<file path="config.mk">
export PLATFORM = asap7
export DESIGN_NAME = bonus_spawner_flat
export DESIGN_NICKNAME = d
export VERILOG_FILES = /design/src/rtl/bonus_pkg.sv /design/src/rtl/bonus_spawner_if.sv /design/src/rtl/bonus_slot.sv /design/src/rtl/bonus_spawner.sv /design/src/flat_wrapper.sv
export SDC_FILE = /design/constraint.sdc
export NUM_CORES = 1
export LEC_CHECK = 0
export ABC_AREA = 0
export BUFFER_PORTS_ARGS = -buffer_cell BUFx2_ASAP7_75t_R
export CAP_MARGIN = 10
export CORE_AREA = 1.5 1.5 17 17.2
export CORNER = TC
export CTS_CLUSTER_DIAMETER = 25
export DETAILED_ROUTE_END_ITERATION = 6
export DIE_AREA = 0 0 18.5 18.7
export PLACE_DENSITY = 0.59
export SYNTH_ARGS = -nofsm -noshare
export SYNTH_HDL_FRONTEND = slang
export SYNTH_SLANG_ARGS = --single-unit
export TNS_END_PERCENT = 50
</file>
<file path="constraint.sdc">
# times in ps, capacitances in fF
create_clock -name clk -period 500 [get_ports clk]
set_input_delay 100 -clock clk [delete_from_list [all_inputs] [get_ports clk]]
set_output_delay 100 -clock clk [all_outputs]
set_load 3 [all_outputs]
</file>
<file path="src/rtl/bonus_pkg.sv">
// Shared types for the multi-slot bonus spawner: FSM states and the slot
// record. The cell/age widths here bound the parameter range of the
// spawner and its slots.
package bonus_pkg;

    localparam int CELL_X_W     = 5;
    localparam int CELL_Y_W     = 4;
    localparam int LIFE_SEC_DEF = 15;
    localparam int AGE_W        = $clog2(LIFE_SEC_DEF + 1);

    typedef enum logic [1:0] {
        IDLE,
        QUERY,
        CHECK,
        WAIT_RAND
    } state_t;

    typedef struct packed {
        logic                active;
        logic [CELL_X_W-1:0] cell_x;
        logic [CELL_Y_W-1:0] cell_y;
        logic [AGE_W-1:0]    age;
    } slot_t;

endpackage

</file>
<file path="src/rtl/bonus_spawner_if.sv">
// Candidate / map-lookup handshake between the random source, the map and
// the spawner. The spawner takes the slave side.
interface bonus_spawner_if #(
    parameter int GRID_X_BITS = 5,
    parameter int GRID_Y_BITS = 4
);
    logic                   randomRise;
    logic [GRID_X_BITS-1:0] inRandomX;
    logic [GRID_Y_BITS-1:0] inRandomY;
    logic                   newRandom;
    logic [GRID_X_BITS-1:0] query_x;
    logic [GRID_Y_BITS-1:0] query_y;
    logic                   map_blocked;

    modport master (
        output randomRise, inRandomX, inRandomY, map_blocked,
        input  newRandom, query_x, query_y
    );

    modport slave (
        input  randomRise, inRandomX, inRandomY, map_blocked,
        output newRandom, query_x, query_y
    );
endinterface

</file>
<file path="src/rtl/bonus_slot.sv">
// One bonus item: holds its cell, ages in seconds, clears on collection or
// timeout and gates its draw enable with the blink phase near the end.
module bonus_slot
    import bonus_pkg::*;
#(
    parameter int GRID_X_BITS  = CELL_X_W,
    parameter int GRID_Y_BITS  = CELL_Y_W,
    parameter int LIFETIME_SEC = LIFE_SEC_DEF,
    parameter int BLINK_SEC    = 3
) (
    input  logic                   clk,
    input  logic                   resetN,
    input  logic                   one_sec,
    input  logic                   blink_phase,
    input  logic                   collision,
    input  logic                   wr_en,
    input  logic [GRID_X_BITS-1:0] wr_x,
    input  logic [GRID_Y_BITS-1:0] wr_y,
    output logic                   active,
    output logic [CELL_X_W-1:0]    cell_x,
    output logic [CELL_Y_W-1:0]    cell_y,
    output logic                   draw_en,
    output logic                   collected,
    output logic                   expired
);

    slot_t st;

    assign active = st.active;
    assign cell_x = st.cell_x;
    assign cell_y = st.cell_y;

    // Slot lifetime: a write only ever targets a free slot, so it never
    // races a clear. Collision wins over expiry; age stops at LIFETIME-1.
    always_ff @(posedge clk or negedge resetN) begin
        if (!resetN) begin
            st        <= '0;
            collected <= 1'b0;
            expired   <= 1'b0;
        end else begin
            collected <= 1'b0;
            expired   <= 1'b0;
            if (wr_en) begin
                st.active <= 1'b1;
                st.age    <= '0;
                st.cell_x <= CELL_X_W'(wr_x);
                st.cell_y <= CELL_Y_W'(wr_y);
            end else if (st.active) begin
                if (collision) begin
                    st.active <= 1'b0;
                    st.age    <= '0;
                    collected <= 1'b1;
                end else if (one_sec) begin
                    if (st.age == AGE_W'(LIFETIME_SEC - 1)) begin
                        st.active <= 1'b0;
                        st.age    <= '0;
                        expired   <= 1'b1;
                    end else begin
                        st.age <= st.age + 1'b1;
                    end
                end
            end
        end
    end

    // Registered draw enable: solid while young, follows blink phase after.
    always_ff @(posedge clk or negedge resetN) begin
        if (!resetN) draw_en <= 1'b0;
        else         draw_en <= st.active &&
                                ((st.age < AGE_W'(LIFETIME_SEC - BLINK_SEC)) || blink_phase);
    end

endmodule

</file>
<file path="src/rtl/bonus_spawner.sv">
// Multi-slot bonus spawner: candidate FSM with map/occupancy rejection and
// bounded retries, free-slot priority encoder and per-slot pixel positions.
module bonus_spawner
    import bonus_pkg::*;
#(
    parameter int NUM_SLOTS    = 4,
    parameter int GRID_X_BITS  = CELL_X_W,
    parameter int GRID_Y_BITS  = CELL_Y_W,
    parameter int CELL_SHIFT   = 5,
    parameter int LIFETIME_SEC = LIFE_SEC_DEF,
    parameter int BLINK_SEC    = 3,
    parameter int MAX_RETRIES  = 3
) (
    input  logic                        clk,
    input  logic                        resetN,
    input  logic                        one_sec,
    input  logic                        blink_tick,
    input  logic [10:0]                 matrixTopLeftX,
    input  logic [10:0]                 matrixTopLeftY,
    bonus_spawner_if.slave              bus,
    input  logic [NUM_SLOTS-1:0]        collision,
    output logic [NUM_SLOTS-1:0][10:0]  randomX,
    output logic [NUM_SLOTS-1:0][10:0]  randomY,
    output logic [NUM_SLOTS-1:0]        drawEn,
    output logic [NUM_SLOTS-1:0]        collected,
    output logic [NUM_SLOTS-1:0]        expired,
    output logic                        spawn_drop
);

    localparam int RW = (MAX_RETRIES < 1) ? 1 : $clog2(MAX_RETRIES + 1);

    state_t                   state, state_n;
    logic [GRID_X_BITS-1:0]   cand_x, cand_x_n;
    logic [GRID_Y_BITS-1:0]   cand_y, cand_y_n;
    logic [RW-1:0]            retries, retries_n;
    logic                     new_random, new_random_n, drop_n;
    logic                     blink_phase;
    logic [NUM_SLOTS-1:0]     slot_active, wr_en, free_hot;
    logic [NUM_SLOTS-1:0][CELL_X_W-1:0] slot_x;
    logic [NUM_SLOTS-1:0][CELL_Y_W-1:0] slot_y;
    logic                     any_free, occupied;

    assign bus.newRandom = new_random;
    assign bus.query_x   = (state == QUERY) ? cand_x : '0;
    assign bus.query_y   = (state == QUERY) ? cand_y : '0;

    // Occupancy compare and lowest-index free slot, from registered slot state.
    always_comb begin
        occupied = 1'b0;
        any_free = 1'b0;
        free_hot = '0;
        for (int i = 0; i < NUM_SLOTS; i++) begin
            if (slot_active[i] && slot_x[i] == CELL_X_W'(cand_x) &&
                slot_y[i] == CELL_Y_W'(cand_y))
                occupied = 1'b1;
            if (!slot_active[i] && !any_free) begin
                free_hot[i] = 1'b1;
                any_free    = 1'b1;
            end
        end
    end

    // Cell to pixel: one pixel inside the cell's top-left corner.
    always_comb begin
        for (int i = 0; i < NUM_SLOTS; i++) begin
            randomX[i] = (11'(slot_x[i]) << CELL_SHIFT) + matrixTopLeftX + 11'd1;
            randomY[i] = (11'(slot_y[i]) << CELL_SHIFT) + matrixTopLeftY + 11'd1;
        end
    end

    // FSM and candidate registers; newRandom/spawn_drop are registered pulses.
    always_ff @(posedge clk or negedge resetN) begin
        if (!resetN) begin
            state       <= IDLE;
            cand_x      <= '0;
            cand_y      <= '0;
            retries     <= '0;
            new_random  <= 1'b0;
            spawn_drop  <= 1'b0;
            blink_phase <= 1'b0;
        end else begin
            state       <= state_n;
            cand_x      <= cand_x_n;
            cand_y      <= cand_y_n;
            retries     <= retries_n;
            new_random  <= new_random_n;
            spawn_drop  <= drop_n;
            blink_phase <= blink_phase ^ blink_tick;
        end
    end

    // Next-state: latch candidates, judge them in CHECK, retry or drop.
    always_comb begin
        state_n      = state;
        cand_x_n     = cand_x;
        cand_y_n     = cand_y;
        retries_n    = retries;
        new_random_n = 1'b0;
        drop_n       = 1'b0;
        wr_en        = '0;
        case (state)
            IDLE: if (bus.randomRise) begin
                cand_x_n  = bus.inRandomX;
                cand_y_n  = bus.inRandomY;
                retries_n = '0;
                state_n   = QUERY;
            end
            QUERY: state_n = CHECK;
            CHECK: begin
                if (!bus.map_blocked && !occupied) begin
                    if (any_free) wr_en  = free_hot;
                    else          drop_n = 1'b1;
                    state_n = IDLE;
                end else if (retries < RW'(MAX_RETRIES)) begin
                    retries_n    = retries + 1'b1;
                    new_random_n = 1'b1;
                    state_n      = WAIT_RAND;
                end else begin
                    drop_n  = 1'b1;
                    state_n = IDLE;
                end
            end
            WAIT_RAND: if (bus.randomRise) begin
                cand_x_n = bus.inRandomX;
                cand_y_n = bus.inRandomY;
                state_n  = QUERY;
            end
            default: state_n = IDLE;
        endcase
    end

    for (genvar g = 0; g < NUM_SLOTS; g++) begin : g_slot
        bonus_slot #(
            .GRID_X_BITS (GRID_X_BITS),
            .GRID_Y_BITS (GRID_Y_BITS),
            .LIFETIME_SEC(LIFETIME_SEC),
            .BLINK_SEC   (BLINK_SEC)
        ) u_slot (
            .clk        (clk),
            .resetN     (resetN),
            .one_sec    (one_sec),
            .blink_phase(blink_phase),
            .collision  (collision[g]),
            .wr_en      (wr_en[g]),
            .wr_x       (cand_x),
            .wr_y       (cand_y),
            .active     (slot_active[g]),
            .cell_x     (slot_x[g]),
            .cell_y     (slot_y[g]),
            .draw_en    (drawEn[g]),
            .collected  (collected[g]),
            .expired    (expired[g])
        );
    end

endmodule

</file>
<file path="src/flat_wrapper.sv">
// flat-port wrapper written by rule: the top's interface ports become plain ports
module bonus_spawner_flat import bonus_pkg::*;
#(
    parameter int NUM_SLOTS    = 4,
    parameter int GRID_X_BITS  = CELL_X_W,
    parameter int GRID_Y_BITS  = CELL_Y_W,
    parameter int CELL_SHIFT   = 5,
    parameter int LIFETIME_SEC = LIFE_SEC_DEF,
    parameter int BLINK_SEC    = 3,
    parameter int MAX_RETRIES  = 3
)
  (clk, resetN, one_sec, blink_tick, matrixTopLeftX, matrixTopLeftY, collision, randomX, randomY, drawEn, collected, expired, spawn_drop, bus_randomRise, bus_inRandomX, bus_inRandomY, bus_map_blocked, bus_newRandom, bus_query_x, bus_query_y);
  bonus_spawner_if #(.GRID_X_BITS(GRID_X_BITS), .GRID_Y_BITS(GRID_Y_BITS)) bus_i ();
  input  logic clk;
  input  logic resetN;
  input  logic one_sec;
  input  logic blink_tick;
  input  logic [10:0] matrixTopLeftX;
  input  logic [10:0] matrixTopLeftY;
  input  logic [NUM_SLOTS-1:0] collision;
  output logic [NUM_SLOTS-1:0][10:0] randomX;
  output logic [NUM_SLOTS-1:0][10:0] randomY;
  output logic [NUM_SLOTS-1:0] drawEn;
  output logic [NUM_SLOTS-1:0] collected;
  output logic [NUM_SLOTS-1:0] expired;
  output logic spawn_drop;
  input wire logic [$bits(bus_i.randomRise)-1:0] bus_randomRise;
  input wire logic [$bits(bus_i.inRandomX)-1:0] bus_inRandomX;
  input wire logic [$bits(bus_i.inRandomY)-1:0] bus_inRandomY;
  input wire logic [$bits(bus_i.map_blocked)-1:0] bus_map_blocked;
  output wire logic [$bits(bus_i.newRandom)-1:0] bus_newRandom;
  output wire logic [$bits(bus_i.query_x)-1:0] bus_query_x;
  output wire logic [$bits(bus_i.query_y)-1:0] bus_query_y;
  assign bus_i.randomRise = bus_randomRise;
  assign bus_i.inRandomX = bus_inRandomX;
  assign bus_i.inRandomY = bus_inRandomY;
  assign bus_i.map_blocked = bus_map_blocked;
  assign bus_newRandom = bus_i.newRandom;
  assign bus_query_x = bus_i.query_x;
  assign bus_query_y = bus_i.query_y;
  bonus_spawner #(.NUM_SLOTS(NUM_SLOTS), .GRID_X_BITS(GRID_X_BITS), .GRID_Y_BITS(GRID_Y_BITS), .CELL_SHIFT(CELL_SHIFT), .LIFETIME_SEC(LIFETIME_SEC), .BLINK_SEC(BLINK_SEC), .MAX_RETRIES(MAX_RETRIES)) u_core (.clk(clk), .resetN(resetN), .one_sec(one_sec), .blink_tick(blink_tick), .matrixTopLeftX(matrixTopLeftX), .matrixTopLeftY(matrixTopLeftY), .bus(bus_i), .collision(collision), .randomX(randomX), .randomY(randomY), .drawEn(drawEn), .collected(collected), .expired(expired), .spawn_drop(spawn_drop));
endmodule
</file>
<file path="asap7_excerpts/config.mk">
# Excerpt of asap7/config.mk
# A value set with ?= is a default, which the design's own settings replace.
export DONT_USE_CELLS          = *x1p*_ASAP7* *xp*_ASAP7*
export DONT_USE_CELLS          += SDF* ICG*
export IO_PLACER_H             ?= M4
export IO_PLACER_V             ?= M5
export PLACE_DENSITY ?= 0.60
export MIN_ROUTING_LAYER       ?= M2
export MIN_CLK_ROUTING_LAYER   ?= M4
export MAX_ROUTING_LAYER       ?= M7
</file>
<file path="asap7_excerpts/tech.lef">
# Excerpt of asap7/lef/asap7_tech_1x_201209.lef
LAYER M2
  TYPE ROUTING ;
  DIRECTION HORIZONTAL ;
  WIDTH 0.018 ;
  PITCH 0.045 0.036 ;
END M2
LAYER M3
  TYPE ROUTING ;
  DIRECTION VERTICAL ;
  PITCH 0.036 ;
  WIDTH 0.018 ;
END M3
LAYER M4
  TYPE ROUTING ;
  DIRECTION HORIZONTAL ;
  PITCH 0.048 ;
  WIDTH 0.024 ;
END M4
LAYER M5
  TYPE ROUTING ;
  DIRECTION VERTICAL ;
  PITCH 0.048 ;
  WIDTH 0.024 ;
END M5
LAYER M6
  TYPE ROUTING ;
  DIRECTION HORIZONTAL ;
  PITCH 0.064 ;
  WIDTH 0.032 ;
END M6
LAYER M7
  TYPE ROUTING ;
  DIRECTION VERTICAL ;
  PITCH 0.064 ;
  WIDTH 0.032 ;
  TYPE ROUTING ;
  DIRECTION VERTICAL ;
END M7
# Excerpt of asap7/lef/asap7sc7p5t_28_R_1x_220121a.lef
SITE asap7sc7p5t
  CLASS CORE ;
  SIZE 0.054 BY 0.270 ;
END asap7sc7p5t
</file>
<file path="asap7_excerpts/setRC.tcl">
# Excerpt of asap7/setRC.tcl
# Resistance in kohm and capacitance in fF, per um of wire. Final timing uses extracted values instead.
set_layer_rc -layer M2 -resistance 4.62311E-02 -capacitance 1.84542E-01
set_layer_rc -layer M3 -resistance 3.63251E-02 -capacitance 1.53955E-01
set_layer_rc -layer M4 -resistance 2.03083E-02 -capacitance 1.89434E-01
set_layer_rc -layer M5 -resistance 1.93005E-02 -capacitance 1.71593E-01
set_layer_rc -layer M6 -resistance 1.18619E-02 -capacitance 1.76146E-01
set_layer_rc -layer M7 -resistance 1.25311E-02 -capacitance 1.47030E-01
set_wire_rc -signal -resistance 3.23151E-02 -capacitance 1.73323E-01
set_wire_rc -clock -resistance 5.13971E-02 -capacitance 1.44549E-01
</file>
<file path="asap7_excerpts/cells.lib">
/* Parts of the Liberty data used for synthesis and timing (excerpt, values as in the source). It
   holds, for a selection of cell families, the type with the most instances after synthesis (run
   1). It also covers part of the worst setup path after synthesis (run 1). Delay tables are given
   for some arcs of that path. Of an arc's conditions, only those that set its delay on the path are
   kept. Further tables are examples, with their first few index points only. Units and nominal
   conditions, the same in each file, are given once. Everything else is left out. */
/* asap7/lib/NLDM/asap7sc7p5t_INVBUF_RVT_TT_nldm_220122.lib.gz */
library (asap7sc7p5t_INVBUF_RVT_TT_nldm_211120) {
  delay_model : table_lookup;
  capacitive_load_unit (1,ff);
  leakage_power_unit : "1pW";
  time_unit : "1ps";
  voltage_unit : "1V";
  nom_temperature : 25;
  nom_voltage : 0.7;
  operating_conditions (PVT_0P7V_25C) {
    process : 1;
    temperature : 25;
    voltage : 0.7;
  }
  cell (BUFx2_ASAP7_75t_R) {
    area : 0.0729;
    leakage_power () {
      value : 136.426;
    }
    pin (Y) {
      direction : output;
      function : "A";
    }
    pin (A) {
      direction : input;
      capacitance : 0.534279;
      rise_capacitance : 0.534279;
      fall_capacitance : 0.53423;
    }
  }
  cell (INVx1_ASAP7_75t_R) {
    area : 0.04374;
    leakage_power () {
      value : 51.1588;
    }
    pin (Y) {
      direction : output;
      function : "!A";
    }
    pin (A) {
      direction : input;
      capacitance : 0.619928;
      rise_capacitance : 0.619928;
      fall_capacitance : 0.619647;
    }
  }
}
/* asap7/lib/NLDM/asap7sc7p5t_SEQ_RVT_TT_nldm_220123.lib */
library (asap7sc7p5t_SEQ_RVT_TT_nldm_220123) {
  power_lut_template (passive_power_template_7x1) {
    variable_1 : input_transition_time;
  }
  cell (DFFASRHQNx1_ASAP7_75t_R) {
    area : 0.37908;
    leakage_power () {
      value : 288.555;
    }
    pin (QN) {
      direction : output;
      function : "IQN";
    }
    pin (CLK) {
      direction : input;
      capacitance : 0.462899;
      rise_capacitance : 0.462899;
      fall_capacitance : 0.461096;
      internal_power () {
        when : "(!D * !RESETN * !SETN * !QN)";
        rise_power (passive_power_template_7x1) {
          index_1 ("5, 10, 20");
          values ( \
            "0.267014, 0.264108, 0.259228" \
          );
        }
      }
    }
    pin (D) {
      direction : input;
      capacitance : 0.561679;
      rise_capacitance : 0.561679;
      fall_capacitance : 0.558755;
    }
    pin (RESETN) {
      direction : input;
      capacitance : 0.73979;
      rise_capacitance : 0.73979;
      fall_capacitance : 0.737324;
    }
    pin (SETN) {
      direction : input;
      capacitance : 1.07945;
      rise_capacitance : 1.07724;
      fall_capacitance : 1.07945;
    }
    ff (IQN,IQNN) {
      clear : "!SETN";
      clocked_on : "CLK";
      next_state : "!D";
      preset : "!RESETN";
    }
  }
}
/* asap7/lib/NLDM/asap7sc7p5t_SIMPLE_RVT_TT_nldm_211120.lib.gz */
library (asap7sc7p5t_SIMPLE_RVT_TT_nldm_211120) {
  lu_table_template (delay_template_7x7_x1) {
    variable_1 : input_net_transition;
    variable_2 : total_output_net_capacitance;
  }
  cell (MAJx2_ASAP7_75t_R) {
    area : 0.13122;
    pin (Y) {
      direction : output;
      function : "(A * B) + (A * C) + (B * C)";
      timing () {
        related_pin : "C";
        timing_sense : positive_unate;
        timing_type : combinational;
        when : "(!A * B)";
        cell_fall (delay_template_7x7_x1) {
          index_1 ("5, 10, 20, 40, 80, 160, 320");
          index_2 ("1.44, 2.88, 5.76, 11.52, 23.04, 46.08, 92.16");
          values ( \
            "27.1026, 30.654, 36.5086, 46.7065, 65.8418, 103.434, 178.365", \
            "28.7274, 32.2831, 38.1369, 48.3379, 67.4714, 105.066, 179.999", \
            "31.6061, 35.1627, 41.0159, 51.2183, 70.3566, 107.958, 182.889", \
            "36.8218, 40.3671, 46.2383, 56.4334, 75.5673, 113.171, 188.101", \
            "44.6411, 48.3506, 54.463, 64.8294, 84.0649, 121.66, 196.604", \
            "55.4399, 59.5234, 65.8787, 76.5576, 95.9765, 133.694, 208.677", \
            "70.453, 75.0153, 81.9651, 93.1067, 112.764, 150.518, 225.639" \
          );
        }
      }
    }
    pin (A) {
      direction : input;
      capacitance : 0.597618;
      rise_capacitance : 0.597254;
      fall_capacitance : 0.597618;
    }
    pin (B) {
      direction : input;
      capacitance : 1.12771;
      rise_capacitance : 1.11877;
      fall_capacitance : 1.12771;
    }
    pin (C) {
      direction : input;
      capacitance : 0.95901;
      rise_capacitance : 0.95901;
      fall_capacitance : 0.958178;
    }
  }
  cell (NAND2x1_ASAP7_75t_R) {
    area : 0.08748;
    pin (Y) {
      direction : output;
      function : "(!A) + (!B)";
      timing () {
        related_pin : "B";
        timing_sense : negative_unate;
        timing_type : combinational;
        cell_rise (delay_template_7x7_x1) {
          index_1 ("5, 10, 20, 40, 80, 160, 320");
          index_2 ("0.72, 1.44, 2.88, 5.76, 11.52, 23.04, 46.08");
          values ( \
            "8.419, 11.4826, 17.3441, 28.825, 51.5979, 97.0323, 187.847", \
            "10.162, 13.1686, 19.0423, 30.5922, 53.3917, 98.8044, 189.635", \
            "13.3084, 16.7799, 22.6515, 34.1504, 57.0868, 102.469, 193.251", \
            "17.7759, 22.5123, 29.8862, 41.8162, 64.6018, 110.272, 200.694", \
            "24.1527, 30.6965, 40.686, 55.8825, 79.3889, 124.63, 215.237", \
            "33.4962, 42.2914, 56.0224, 77.1194, 108.249, 155.287, 246.146", \
            "47.5216, 58.9688, 78.0247, 106.629, 149.89, 212.137, 307.112" \
          );
        }
      }
    }
    pin (A) {
      direction : input;
      capacitance : 0.990183;
      rise_capacitance : 0.990183;
      fall_capacitance : 0.953971;
    }
    pin (B) {
      direction : input;
      capacitance : 0.990331;
      rise_capacitance : 0.988843;
      fall_capacitance : 0.990331;
    }
  }
  cell (XNOR2x2_ASAP7_75t_R) {
    area : 0.16038;
    pin (Y) {
      direction : output;
      function : "(A * B) + (!A * !B)";
      timing () {
        related_pin : "B";
        timing_sense : negative_unate;
        timing_type : combinational;
        when : "!A";
        cell_fall (delay_template_7x7_x1) {
          index_1 ("5, 10, 20, 40, 80, 160, 320");
          index_2 ("1.44, 2.88, 5.76, 11.52, 23.04, 46.08, 92.16");
          values ( \
            "34.1295, 37.7838, 43.7251, 54.0229, 73.1925, 110.789, 185.707", \
            "35.6131, 39.2336, 45.1802, 55.4651, 74.6497, 112.252, 187.178", \
            "38.2382, 41.883, 47.8217, 58.1077, 77.2829, 114.908, 189.825", \
            "42.1618, 45.8018, 51.7357, 62.0223, 81.1895, 118.785, 193.701", \
            "47.7911, 51.4048, 57.3205, 67.564, 86.7248, 124.338, 199.27", \
            "55.7011, 59.3283, 65.2642, 75.5284, 94.6766, 132.29, 207.137", \
            "66.5066, 70.1011, 76.0546, 86.3914, 105.582, 143.169, 218.006" \
          );
        }
      }
    }
    pin (A) {
      direction : input;
      capacitance : 0.972655;
      rise_capacitance : 0.968393;
      fall_capacitance : 0.972655;
    }
    pin (B) {
      direction : input;
      capacitance : 0.940348;
      rise_capacitance : 0.940348;
      fall_capacitance : 0.83577;
    }
  }
}
</file>
== The excerpt's cells in the synthesized netlist (run 1) ==
{| class="wikitable"
|+ Cells by type
! library cell !! number !! total area (um^2)
|-
| INVx1 || 95 || 4.155
|-
| DFFASRHQNx1 || 84 || 31.843
|-
| BUFx2 || 69 || 5.030
|-
| XNOR2x2 || 66 || 10.585
|-
| MAJx2 || 28 || 3.674
|-
| NAND2x1 || 24 || 2.100
|-
| other types (40) || 320 || 37.325
|-
| all cells || 686 || 94.712
|}

== Worst setup path after synthesis (run 1), arc by arc ==
No wires, ideal clock.

* Path type: input port to output port
* Arrival at the input port: 100.0 ps

{| class="wikitable"
|+ Arcs
! library cell !! arc !! transitions !! input slew (ps) !! load (fF) !! cell delay (ps) !! output arrival (ps)
|-
| AND3x1 || C to Y || fall to fall || 0.0 || 2.49 || 19.7 || 119.7
|-
| AND3x1 || C to Y || fall to fall || 19.7 || 5.98 || 38.2 || 157.9
|-
| FAx1 || CI to CON || fall to rise || 42.5 || 2.62 || 45.7 || 203.6
|-
| INVx1 || A to Y || rise to fall || 67.9 || 0.96 || 18.0 || 221.6
|-
| MAJx2 || C to Y || fall to fall || 20.7 || 0.96 || 30.6 || 252.2
|-
| MAJx2 || C to Y || fall to fall || 10.7 || 2.00 || 30.3 || 282.5
|-
| FAx1 || B to CON || fall to rise || 14.3 || 1.56 || 30.2 || 312.7
|-
| INVx1 || A to Y || rise to fall || 47.6 || 0.99 || 15.9 || 328.6
|-
| NAND2x1 || B to Y || fall to rise || 17.5 || 0.94 || 13.6 || 342.1
|-
| XNOR2x2 || B to Y || rise to fall || 20.1 || 3.00 || 42.1 || 384.3
|}

* Arrival: 384.3 ps
* Data required time: 400.0 ps
* Path slack: 15.7 ps

==> out/results.txt, run 1 <==
fillers: 1337
Switch Pwr: 451.6 uW
Hold Startpoint: bus_inRandomX[2]
M2 wire length: 777 um
drt drc: 0
largest family of logic cells by synthesized area: simple AND/OR/NAND/NOR gates
Slew Limit Fails: 0
share of layout cells above drive strength 1: 0.4194
worst vdd ir: 3.692 mV
CTS Buffer Depth: 2
simple-gate share of the synthesized area: 0.1752
Vias/cell: 6.487
highest metal used: M5
element type at the critical path end: output pin
CTS tree: built
period utilization: 0.9778
starting density of the core: 0.3985
Max Fclk: 2045 MHz
post-synthesis compound-gate area fraction: 0.1299
adder-cell share of the synthesized area: 0.07328
final setup margin: 11.12 ps
Seq/Total Area, Yosys: 0.3362
GPL Wtd Cong: 0.5391
r2r endpoint: u_core.g_slot[0].u_slot.st[0]
global route total overflow: 0
final instance area: 110.0 um2
Layout Skew: 4.345 ps
Synth top area share: 0.3362
DP Area: 107.0 um2
syn_area_per_cell: 0.1381 um2
Die Height: 18.70 um
hold crit path type: in -> reg
WL/cell: 2.020 um
Multi-input gate area: 51.45 um2
fraction of registers with async set/reset: 1.000
internal power: 644.1 uW
XOR/XNOR share of the synthesized area: 0.1636
crit path launch type: input port
row cnt: 57
Hold Path Sink: u_core.cand_x[2]
WP data arrival: 389 ps
top flip-flop cell by instance count after synthesis: DFFASRHQNx1
largest net degree at the start of global routing: 45
hold path depth: 2
Reg power frac: 0.314
worst r2r path cells: 6
reg-to-reg startpoint: u_core.cand_x[0]
max_cap viols: 0
core box area: 237.7 um2
Clk network pwr share: 0.135
# setup viols final: 0
Rel. slew slack: 0.3902
outcome: finished, final reports clean
DP Wirelength: 1602 um
r2r setup slk: 105 ps
violation count after the first detailed-routing iteration: 135
Post-Place Setup Slack: -15.16 ps
part of the power in combinational logic: 0.552
most area-hungry cell type in the Yosys netlist: DFFASRHQNx1
Synth area leaders: DFFASRHQNx1 34%, XNOR2x2 11%, AOI21x1 5.8%, BUFx2 5.3%, INVx1 4.4%
first-pass GRT wire length: 3092 um
RSZ-0062 raised after global routing: true
clock sink total: 84
Hold Vio Cnt, Final: 0
# H-tree levels: 3
Vias: 6416
Detailed Routing Iterations Pass 1: 5
area growth from synthesis to final layout: 16.12%
clock-pin slew on the worst setup and hold paths: 25 ps
number of global-route vias before repair: 5897
Mapped Area: 94.71 um2
PwrDens: 9964 nW/um2
CP Class: in -> out
Synth warnings: 1
dpl cells: 967
WL final: 1998 um
Syn Inst Count: 686
M3 WL post-DR: 996 um
Worst Path Required: 400 ps
GRT Util Overall: 0.06895
Final Util: 0.4627
worst slew pin tran: 195.1 ps
DR WL M4: 133 um
TritonCTS Buffers: 9
most frequent cells in the layout: 145 x BUFx2, 95 x INVx1, 84 x DFFASRHQNx1, 84 x TIEHIx1, 66 x XNOR2x2
Hold-fix buffers, CTS: 0
Yosys reg bits: 84
root buffer cell: BUFx4
die width: 18.50 um
Reg area: 31.84 um2
minimum clock period: 488.9 ps
Static Leak: 0.07884 uW
worst hold slack: 52.40 ps
Yosys cell types: 46
antenna-violating nets left: 0
Layout Cells excl Fill: 989
switching fraction of total power: 0.4121
Crit Path Max Fanout: 4
commonest non-fill, non-tap cell in the layout: BUFx2
ANT cells: 0
Skew-Pair Late Insertion Delay: 65 ps
Port Buf Inserts: 151
die area: 346.0 um2
io pins: 152
Final nets: 927
==> worst max path at each step <==
stage               depth (start not counted)              start           to  slack [ps]
global placement                           12  matrixTopLeftY[2]  randomY[21]         -15
detailed placement                         12  matrixTopLeftY[2]  randomY[21]         -15
floorplan                                  10  matrixTopLeftY[2]  randomY[43]          16
global route                               12  matrixTopLeftY[1]  randomY[10]          -1
finish                                     12  matrixTopLeftY[1]  randomY[10]          11
CTS                                        12  matrixTopLeftY[2]  randomY[21]         0.3
==> kinds of logic after synthesis <==
logic type / count (synthesis)
and+or+nand+nor: 174
AOI/OAI and AO/OA: 106
xor gates and xnor gates: 96
buffers and inverters: 181
other: 1
DFF: 84
adders and majority gates: 44
==> cell usage after synthesis, types with 6 or more instances <==
| cell type | n |
|---|---|
| NOR2x1 | 30 |
| AO21x1 | 20 |
| OR3x1 | 6 |
| INVx1 | 95 |
| XNOR2x2 | 66 |
| BUFx6f | 11 |
| OR4x1 | 9 |
| AOI21x1 | 47 |
| AND3x1 | 19 |
| OA21x2 | 7 |
| AND5x1 | 10 |
| NAND2x1 | 24 |
| AND4x1 | 37 |
| DFFASRHQNx1 | 84 |
| OAI21x1 | 6 |
| FAx1 | 16 |
| OR2x2 | 8 |
| AND2x2 | 20 |
| BUFx2 | 69 |
| MAJx2 | 28 |
| XOR2x2 | 23 |
==> critical path: stages <==
cell,delay [ps]
BUFx3,15
AND3x1,21
AND3x4,32
FAx1,29
INVx1,16
MAJx2,30
MAJx2,30
FAx1,28
INVx1,16
NAND2x1,14
XNOR2x2,38
BUFx6f,18
==> power groups by stage <==
| stage | Clock (uW) | Combinational (uW) | Sequential, uW |
|---|---|---|---|
| global placement | 0 | 601 | 351 |
| global route | 156 | 633 | 350 |
| floorplan | 0 | 551 | 296 |
| CTS | 149 | 607 | 345 |
| finish | 147 | 605 | 344 |
| detailed placement | 0 | 603 | 351 |
==> cell type report <==
class | instances | area share
clock buffers | 15 | 0.01896
clock inverters | 1 | 0.0006629
inverters | 96 | 0.03831
multi-input cells | 420 | 0.4679
flip-flops and latches | 84 | 0.2895
well taps | 114 | 0.03023
tie cells | 84 | 0.03341
repair buffers | 175 | 0.1210
==> sequential cells by signal, indices dropped and copies added, names as in the netlist <==
name / count
u_core.g_slot.u_slot.st: 16
u_core.state: 2
u_core.retries: 2
u_core.cand_x: 5
u_core.g_slot.u_slot.expired: 4
u_core.g_slot.u_slot.draw_en: 4
u_core.g_slot.u_slot.collected: 4
u_core.g_slot.u_slot.active: 4
u_core.cand_y: 4
u_core.blink_phase: 1
u_core.spawn_drop: 1
u_core.g_slot.u_slot.cell_x: 20
u_core.bus.newRandom: 1
u_core.g_slot.u_slot.cell_y: 16
==> timing repair <==
item | 4_1_cts | 5_1_grt
endpoints found under the setup margin | 6 | 6
cloned | 0 | 0
setup buffers | 1 | 5
resized for setup | 1 | 8
pin swaps | 0 | 13
==> per-stage QoR <==
step                      setup TNS [ps]  total power (uW)
final                                  0              1096
after global routing              -1.047              1139
after CTS                              0              1101
after detailed placement          -53.89             954.0
after global placement            -50.90             952.3
after floorplan                        0             847.4
==> routing by layer <==
metal | GRT usage | vias to the layer above
M7 | 0 | -
M6 | 0 | 0
M5 | 0.02296 | 0
M4 | 0.01682 | 103
M3 | 0.1438 | 337
M2 | 0.1517 | 3528
M1 | - | 2448
No activity file was read; power rests on OpenSTA's default activity.
==> inputs of run 2 (changes only) <==
--- a/config.mk
+++ b/config.mk
@@ -6,6 +6,7 @@
 export NUM_CORES = 1
 export LEC_CHECK = 0
 export ABC_AREA = 0
+export ABC_CLOCK_PERIOD_IN_PS = 500
 export BUFFER_PORTS_ARGS = -buffer_cell BUFx2_ASAP7_75t_R
 export CAP_MARGIN = 10
 export CORE_AREA = 1.5 1.5 17 17.2
@@ -13,7 +14,8 @@
 export CTS_CLUSTER_DIAMETER = 25
 export DETAILED_ROUTE_END_ITERATION = 6
 export DIE_AREA = 0 0 18.5 18.7
-export PLACE_DENSITY = 0.59
+export PLACE_DENSITY = 0.65
+export SLEW_MARGIN = 20
 export SYNTH_ARGS = -nofsm -noshare
 export SYNTH_HDL_FRONTEND = slang
 export SYNTH_SLANG_ARGS = --single-unit
==> run 2 against run 1 <==
Against the previous run:
- the flow now finishes with violations (setup timing)
- sequential share of layout area increased by 0.18 points
- non-clock buffer count is the same
- clock skew grew 0.76 ps
- combinational power rose by 0.7%
- total power is 2.8% lower
- worst setup slack worse by 17 ps
- die area did not move
- routed wire length is 4.0% higher
- via count up 2.2%
- final cell count down 0.20%
- sequential power is essentially flat
- critical endpoint unchanged
==> out/results.txt, run 2 (synthesis gave the netlist of run 1 again) <==
starting density of the core: 0.3985 (unchanged)
area growth from synthesis to final layout: 15.39%
die width: 18.50 um (unchanged)
TritonCTS Buffers: 9 (unchanged)
first-pass GRT wire length: 3229 um (+4.4%)
worst slew pin tran: 176.6 ps (-18.56 ps)
hold crit path type: in -> reg
Reg power frac: 0.326 (+0.012)
worst vdd ir: 3.842 mV (+4.1%)
Final nets: 927 (unchanged)
Vias/cell: 6.646 (+2.5%)
DP Wirelength: 1650 um (+3.0%)
antenna-violating nets left: 0 (unchanged)
Skew-Pair Late Insertion Delay: 65 ps (about the same)
Hold Vio Cnt, Final: 0 (unchanged)
clock-pin slew on the worst setup and hold paths: 25 ps (about the same)
DR WL M4: 166 um (+25%)
drt drc: 0 (unchanged)
WL/cell: 2.104 um (+4.2%)
Vias: 6560 (+2.2%)
failing checks: setup timing
part of the power in combinational logic: 0.572 (+0.020)
most frequent cells in the layout: 146 x BUFx2, 95 x INVx1, 84 x DFFASRHQNx1, 84 x TIEHIx1, 66 x XNOR2x2
PwrDens: 9743 nW/um2 (-2.2%)
internal power: 610.6 uW (-5.2%)
Crit-path slowest cell: XNOR2x2
violation count after the first detailed-routing iteration: 176 (+30%)
switching fraction of total power: 0.4265 (+0.01438)
ANT cells: 0 (unchanged)
number of global-route vias before repair: 6045 (+2.5%)
# setup viols final: 2 (+2)
clock sink total: 84 (unchanged)
Layout Skew: 5.109 ps (+0.7646 ps)
CP Class: in -> out
largest net degree at the start of global routing: 50 (+11%)
element type at the critical path end: output pin
final setup margin: -5.564 ps (-16.68 ps)
Largest regs: u_core.g_slot.u_slot.cell_x (20), u_core.g_slot.u_slot.cell_y (16), u_core.g_slot.u_slot.st (16)
# H-tree levels: 3 (unchanged)
Most flops, register: u_core.g_slot.u_slot.cell_x
io pins: 152 (unchanged)
outcome: complete, but fails checks
root buffer cell: BUFx4
GPL Wtd Cong: 0.5382 (-0.17%)
WP data arrival: 406 ps (+17 ps)
r2r setup slk: 105 ps (about the same)
Layout Cells excl Fill: 987 (-0.20%)
GRT Util Overall: 0.07220 (+0.003245)
max reg flops: 20 (unchanged)
WL final: 2077 um (+4.0%)
share of layout cells above drive strength 1: 0.4192 (about the same)
M2 wire length: 797 um (+2.6%)
Switch Pwr: 454.1 uW (+0.56%)
commonest non-fill, non-tap cell in the layout: BUFx2
max_cap viols: 0 (unchanged)
minimum clock period: 505.6 ps (+16.68 ps)
Tot Pwr: 1065 uW (-2.8%)
Max Fclk: 1978 MHz (-3.3%)
Clk network pwr share: 0.102 (-0.033)
Crit Path Max Fanout: 3 (-1)
row cnt: 57 (unchanged)
crit path launch type: input port
Rel. slew slack: 0.4482 (+0.05800)
worst path cell trace: BUFx2, AND3x2, AND3x4, BUFx6f, FAx1, INVx1, MAJx2, MAJx2, FAx1, INVx1, NAND2x1, XNOR2x2, BUFx6f
CTS Buffer Depth: 2 (unchanged)
fillers: 1217 (-9.0%)
Worst Path Required: 400 ps (about the same)
RSZ-0062 raised after global routing: true
core box area: 237.7 um2 (unchanged)
Hold-fix buffers, CTS: 0 (unchanged)
Worst Path Buf+Inv: 5 (+1)
die area: 346.0 um2 (unchanged)
Top delay family on crit path: adder cells
M3 WL post-DR: 1032 um (+3.6%)
period utilization: 1.011 (+0.03336)
Static Leak: 0.07778 uW (-1.3%)
Slew Limit Fails: 0 (unchanged)
Detailed Routing Iterations Pass 1: 3 (-2)
CP peak stage delay: 38 ps (about the same)
CTS tree: built
Die Height: 18.70 um (unchanged)
global route total overflow: 0 (unchanged)
dpl cells: 969 (+0.21%)
Port Buf Inserts: 151 (unchanged)
Post-Place Setup Slack: -10.26 ps (+4.901 ps)
==> run 2: what timing repair did <==
| item | 4_1_cts | 5_1_grt |
|---|---|---|
| pin swaps | 8 | 5 |
| setup buffers | 2 | 2 |
| gates resized for setup | 7 | 4 |
| setup endpoints to repair | 7 | 8 |
==> run 2: worst paths after layout <==
path                                                   start                           endpoint  cells after the start
max                                        matrixTopLeftY[0]                        randomY[10]                     13
max reg2reg                                 u_core.cand_x[4]      u_core.g_slot[3].u_slot.st[2]                      6
min reg2reg                u_core.g_slot[0].u_slot.cell_y[2]  u_core.g_slot[0].u_slot.cell_y[2]                      1
min in group asynchronous                             resetN                 u_core.blink_phase                      1
max in group asynchronous                             resetN  u_core.g_slot[0].u_slot.cell_y[3]                      2
min                                         bus_inRandomY[0]                   u_core.cand_y[0]                      2
==> run 2: cell type report <==
class	count	area (um2)	share of cell area
Inverter	96	4.214	0.03855
Clock inverter	2	0.1458	0.001334
Multi-Input combinational cell	420	51.47	0.4709
Tap cell	114	3.324	0.03042
Tie cell	84	3.674	0.03362
Timing Repair Buffer	175	13.38	0.1225
Sequential cell	84	31.84	0.2914
Clock buffer	12	1.239	0.01134
==> run 2: layer usage <==
layer / GRT usage / vias to the layer above
M4: 0.01872 / 100
M7: 0 / -
M5: 0.02062 / 4
M1: - / 2449
M2: 0.1651 / 3631
M6: 0 / 2
M3: 0.1469 / 374
==> run 2: metrics by stage <==
stage / utilization / hold slack [ps] / area [um2] / setup TNS, ps
2_1_floorplan: - / 56.17 / 98.34 / 0
3_3_place_gp: 0.4513 / 57.84 / 107.3 / -16.02
3_5_place_dp: 0.4513 / 58.38 / 107.3 / -35.45
4_1_cts: 0.4588 / 50.68 / 109.1 / -16.89
5_1_grt: 0.4598 / 47.30 / 109.3 / -42.22
6_report: 0.4598 / 52.64 / 109.3 / -6.049
==> run 2: power groups by stage <==
stage | registers, uW | logic, uW | clock network (uW)
finish | 347 | 609 | 109
global route | 354 | 638 | 117
CTS | 348 | 612 | 111
detailed placement | 353 | 607 | 0
global placement | 353 | 604 | 0
floorplan | 296 | 551 | 0
==> inputs of run 3 (changes only) <==
--- a/config.mk
+++ b/config.mk
@@ -6,15 +6,15 @@
 export NUM_CORES = 1
 export LEC_CHECK = 0
 export ABC_AREA = 0
-export ABC_CLOCK_PERIOD_IN_PS = 500
-export BUFFER_PORTS_ARGS = -buffer_cell BUFx2_ASAP7_75t_R
+export ABC_CLOCK_PERIOD_IN_PS = 560
 export CAP_MARGIN = 10
 export CORE_AREA = 1.5 1.5 17 17.2
 export CORNER = TC
 export CTS_CLUSTER_DIAMETER = 25
 export DETAILED_ROUTE_END_ITERATION = 6
 export DIE_AREA = 0 0 18.5 18.7
-export PLACE_DENSITY = 0.65
+export DONT_BUFFER_PORTS = 1
+export PLACE_DENSITY = 0.59
 export SLEW_MARGIN = 20
 export SYNTH_ARGS = -nofsm -noshare
 export SYNTH_HDL_FRONTEND = slang
==> constraint.sdc (replaced) <==
# times in ps, capacitances in fF
create_clock -name clk -period 560 [get_ports clk]
set_input_delay 112 -clock clk [delete_from_list [all_inputs] [get_ports clk]]
set_output_delay 112 -clock clk [all_outputs]
set_load 3 [all_outputs]
==> run 3 against run 2 <==
Against the previous run:
- the flow now finishes without violations
- largest cell class unchanged
- sequential power decreased by 9.8%
- critical endpoint is now randomY[43]
- final cell count decreased by 17%
- count of clock-buffer cells in the layout is 2 higher
- critical path depth decreased by 3
- hold slack got worse by 32 ps
==> out/results.txt, run 3 (synthesis gave the netlist of run 1 again) <==
DP Area: 94.57 um2 (-12%)
worst path cell trace: AND3x1, AND3x1, FAx1, INVx1, MAJx2, MAJx2, FAx1, INVx1, NAND2x1, XNOR2x2
Final nets: 754 (-19%)
WP data arrival: 410 ps (+5 ps)
TritonCTS Buffers: 9 (unchanged)
hold crit path type: in -> async
worst vdd ir: 2.668 mV (-31%)
Layout Skew: 5.248 ps (+0.1392 ps)
max_cap viols: 0 (unchanged)
Rel. slew slack: 0.5158 (+0.06762)
Worst path depth: 10 (-3)
Detailed Routing Iterations Pass 1: 4 (+1)
Critical path origin: matrixTopLeftY[2]
Switch Pwr: 378.9 uW (-17%)
final setup margin: 37.90 ps (+43.46 ps)
Worst Path Required: 448 ps (+48 ps)
share of layout cells above drive strength 1: 0.2749 (-0.1443)
r2r endpoint: u_core.g_slot[2].u_slot.cell_x[4]
Slew Limit Fails: 0 (unchanged)
Crit-path slowest cell: FAx1
io pins: 152 (unchanged)
CTS tree: built
number of global-route vias before repair: 5592 (-7.5%)
Largest regs: u_core.g_slot.u_slot.cell_x (20), u_core.g_slot.u_slot.cell_y (16), u_core.g_slot.u_slot.st (16)
die width: 18.50 um (unchanged)
Max Fclk: 1915 MHz
starting density of the core: 0.3985 (unchanged)
clock-pin slew on the worst setup and hold paths: 28 ps (+3 ps)
WL/cell: 2.398 um (+14%)
Clk network pwr share: 0.136 (+0.034)
most frequent cells in the layout: 95 x INVx1, 84 x DFFASRHQNx1, 84 x TIEHIx1
Worst Path Buf+Inv: 2 (-3)
GRT Util Overall: 0.06785 (-0.004349)
Final TNS setup: 0 ps (+6.049 ps)
Reg area: 31.84 um2 (unchanged)
Final Util: 0.4058 (-0.05398)
Most flops, register: u_core.g_slot.u_slot.cell_x
crit path launch type: input port
Hold-fix buffers, CTS: 0 (unchanged)
CTS Buffer Depth: 2 (unchanged)
worst slew pin tran: 154.9 ps (-21.64 ps)
Crit Path Max Fanout: 4 (+1)
internal power: 495.6 uW (-19%)
ANT cells: 0 (unchanged)
global route total overflow: 0 (unchanged)
clock sink total: 84 (unchanged)
reg-to-reg startpoint: u_core.g_slot[2].u_slot.active
DP Wirelength: 1533 um (-7.1%)
Reg power frac: 0.358 (+0.032)
max reg flops: 20 (unchanged)
period utilization: 0.9323
CP peak stage delay: 50 ps (+12 ps)
Top delay family on crit path: adder cells
area growth from synthesis to final layout: 1.847%
die area: 346.0 um2 (unchanged)
switching fraction of total power: 0.4332 (+0.006726)
fillers: 1161 (-4.6%)
worst r2r path cells: 7 (+1)
violation count after the first detailed-routing iteration: 142 (-19%)
Vias: 5962 (-9.1%)
Vias/cell: 7.306 (+9.9%)
Hold Vio Cnt, Final: 0 (unchanged)
cts repair resizes: 0 (-7)
final instance area: 96.46 um2 (-12%)
Skew-Pair Late Insertion Delay: 67 ps (+2 ps)
DR WL M4: 170 um (+2.4%)
minimum clock period: 522.1 ps
# H-tree levels: 3 (unchanged)
r2r setup slk: 137 ps (+32 ps)
core box area: 237.7 um2 (unchanged)
M2 wire length: 692 um (-13%)
GPL Wtd Cong: 0.5366 (-0.30%)
WL final: 1957 um (-5.8%)
worst hold slack: 20.79 ps (-31.85 ps)
CP Class: in -> out
row cnt: 57 (unchanged)
largest net degree at the start of global routing: 85 (+70%)
# setup viols final: 0 (-2)
M3 WL post-DR: 1008 um (-2.3%)
RSZ-0062 raised after global routing: false
antenna-violating nets left: 0 (unchanged)
Static Leak: 0.06340 uW (-18%)
Multi-input gate area: 51.34 um2 (-0.25%)
first-pass GRT wire length: 3018 um (-6.5%)
element type at the critical path end: output pin
Port Buf Inserts: 0 (-100%)
PwrDens: 9066 nW/um2 (-6.9%)
commonest non-fill, non-tap cell in the layout: INVx1
drt drc: 0 (unchanged)
Post-Place Setup Slack: 38.30 ps (+48.55 ps)
part of the power in combinational logic: 0.506 (-0.066)
root buffer cell: BUFx4
outcome: finished, final reports clean
postcts setup bufs: 0 (-2)
Die Height: 18.70 um (unchanged)
## run 3: cell types whose count changed in the layout (fill, tap and decap cells not counted), sizes merged
cell	before	now
BUF	187	16
## run 3: worst reg2reg max path, stage delays in order, from the launching register on
cell and delay, ps:
DFFASRHQNx1 112, INVx1 56, AND2x2 40, AO31x2 21
AOI21x1 58, BUFx3 64, AND5x1 55, AOI21x1 11
## run 3: power groups by stage
stage	combinational, uW	sequential, uW	clock, uW
finish	443	313	119
global route	463	319	127
CTS	446	314	121
detailed placement	445	319	0
global placement	441	318	0
floorplan	492	265	0
## run 3: area by class of cell
type,count,area share
Tap cell,114,0.03446
Sequential cell,84,0.3301
Timing Repair Buffer,2,0.001814
Clock inverter,2,0.001814
Clock buffer,14,0.01784
Multi-Input combinational cell,420,0.5322
Inverter,96,0.04368
Tie cell,84,0.03809
## run 3: through the flow
stage          total power, uW  instances
2_1_floorplan            756.6        769
3_3_place_gp             758.8        800
3_5_place_dp             764.4        800
4_1_cts                  881.9        816
5_1_grt                  908.7        816
6_report                 874.5        816
## run 3: worst max path at each step
stage                     slack (ps)           to
after floorplan                   52  randomY[43]
final                             38  randomY[43]
after CTS                         38  randomY[43]
after detailed placement          38  randomY[43]
after global placement            41  randomY[43]
after global routing              29  randomY[43]
## run 3: metal layers
| layer | GRT usage | up-vias | part of all wire |
|---|---|---|---|
| M6 | 0 | 0 | 0 |
| M1 | - | 2106 | - |
| M2 | 0.1380 | 3365 | 0.35 |
| M5 | 0.02132 | 0 | 0.044 |
| M7 | 0 | - | 0 |
| M3 | 0.1459 | 382 | 0.52 |
| M4 | 0.02422 | 109 | 0.087 |
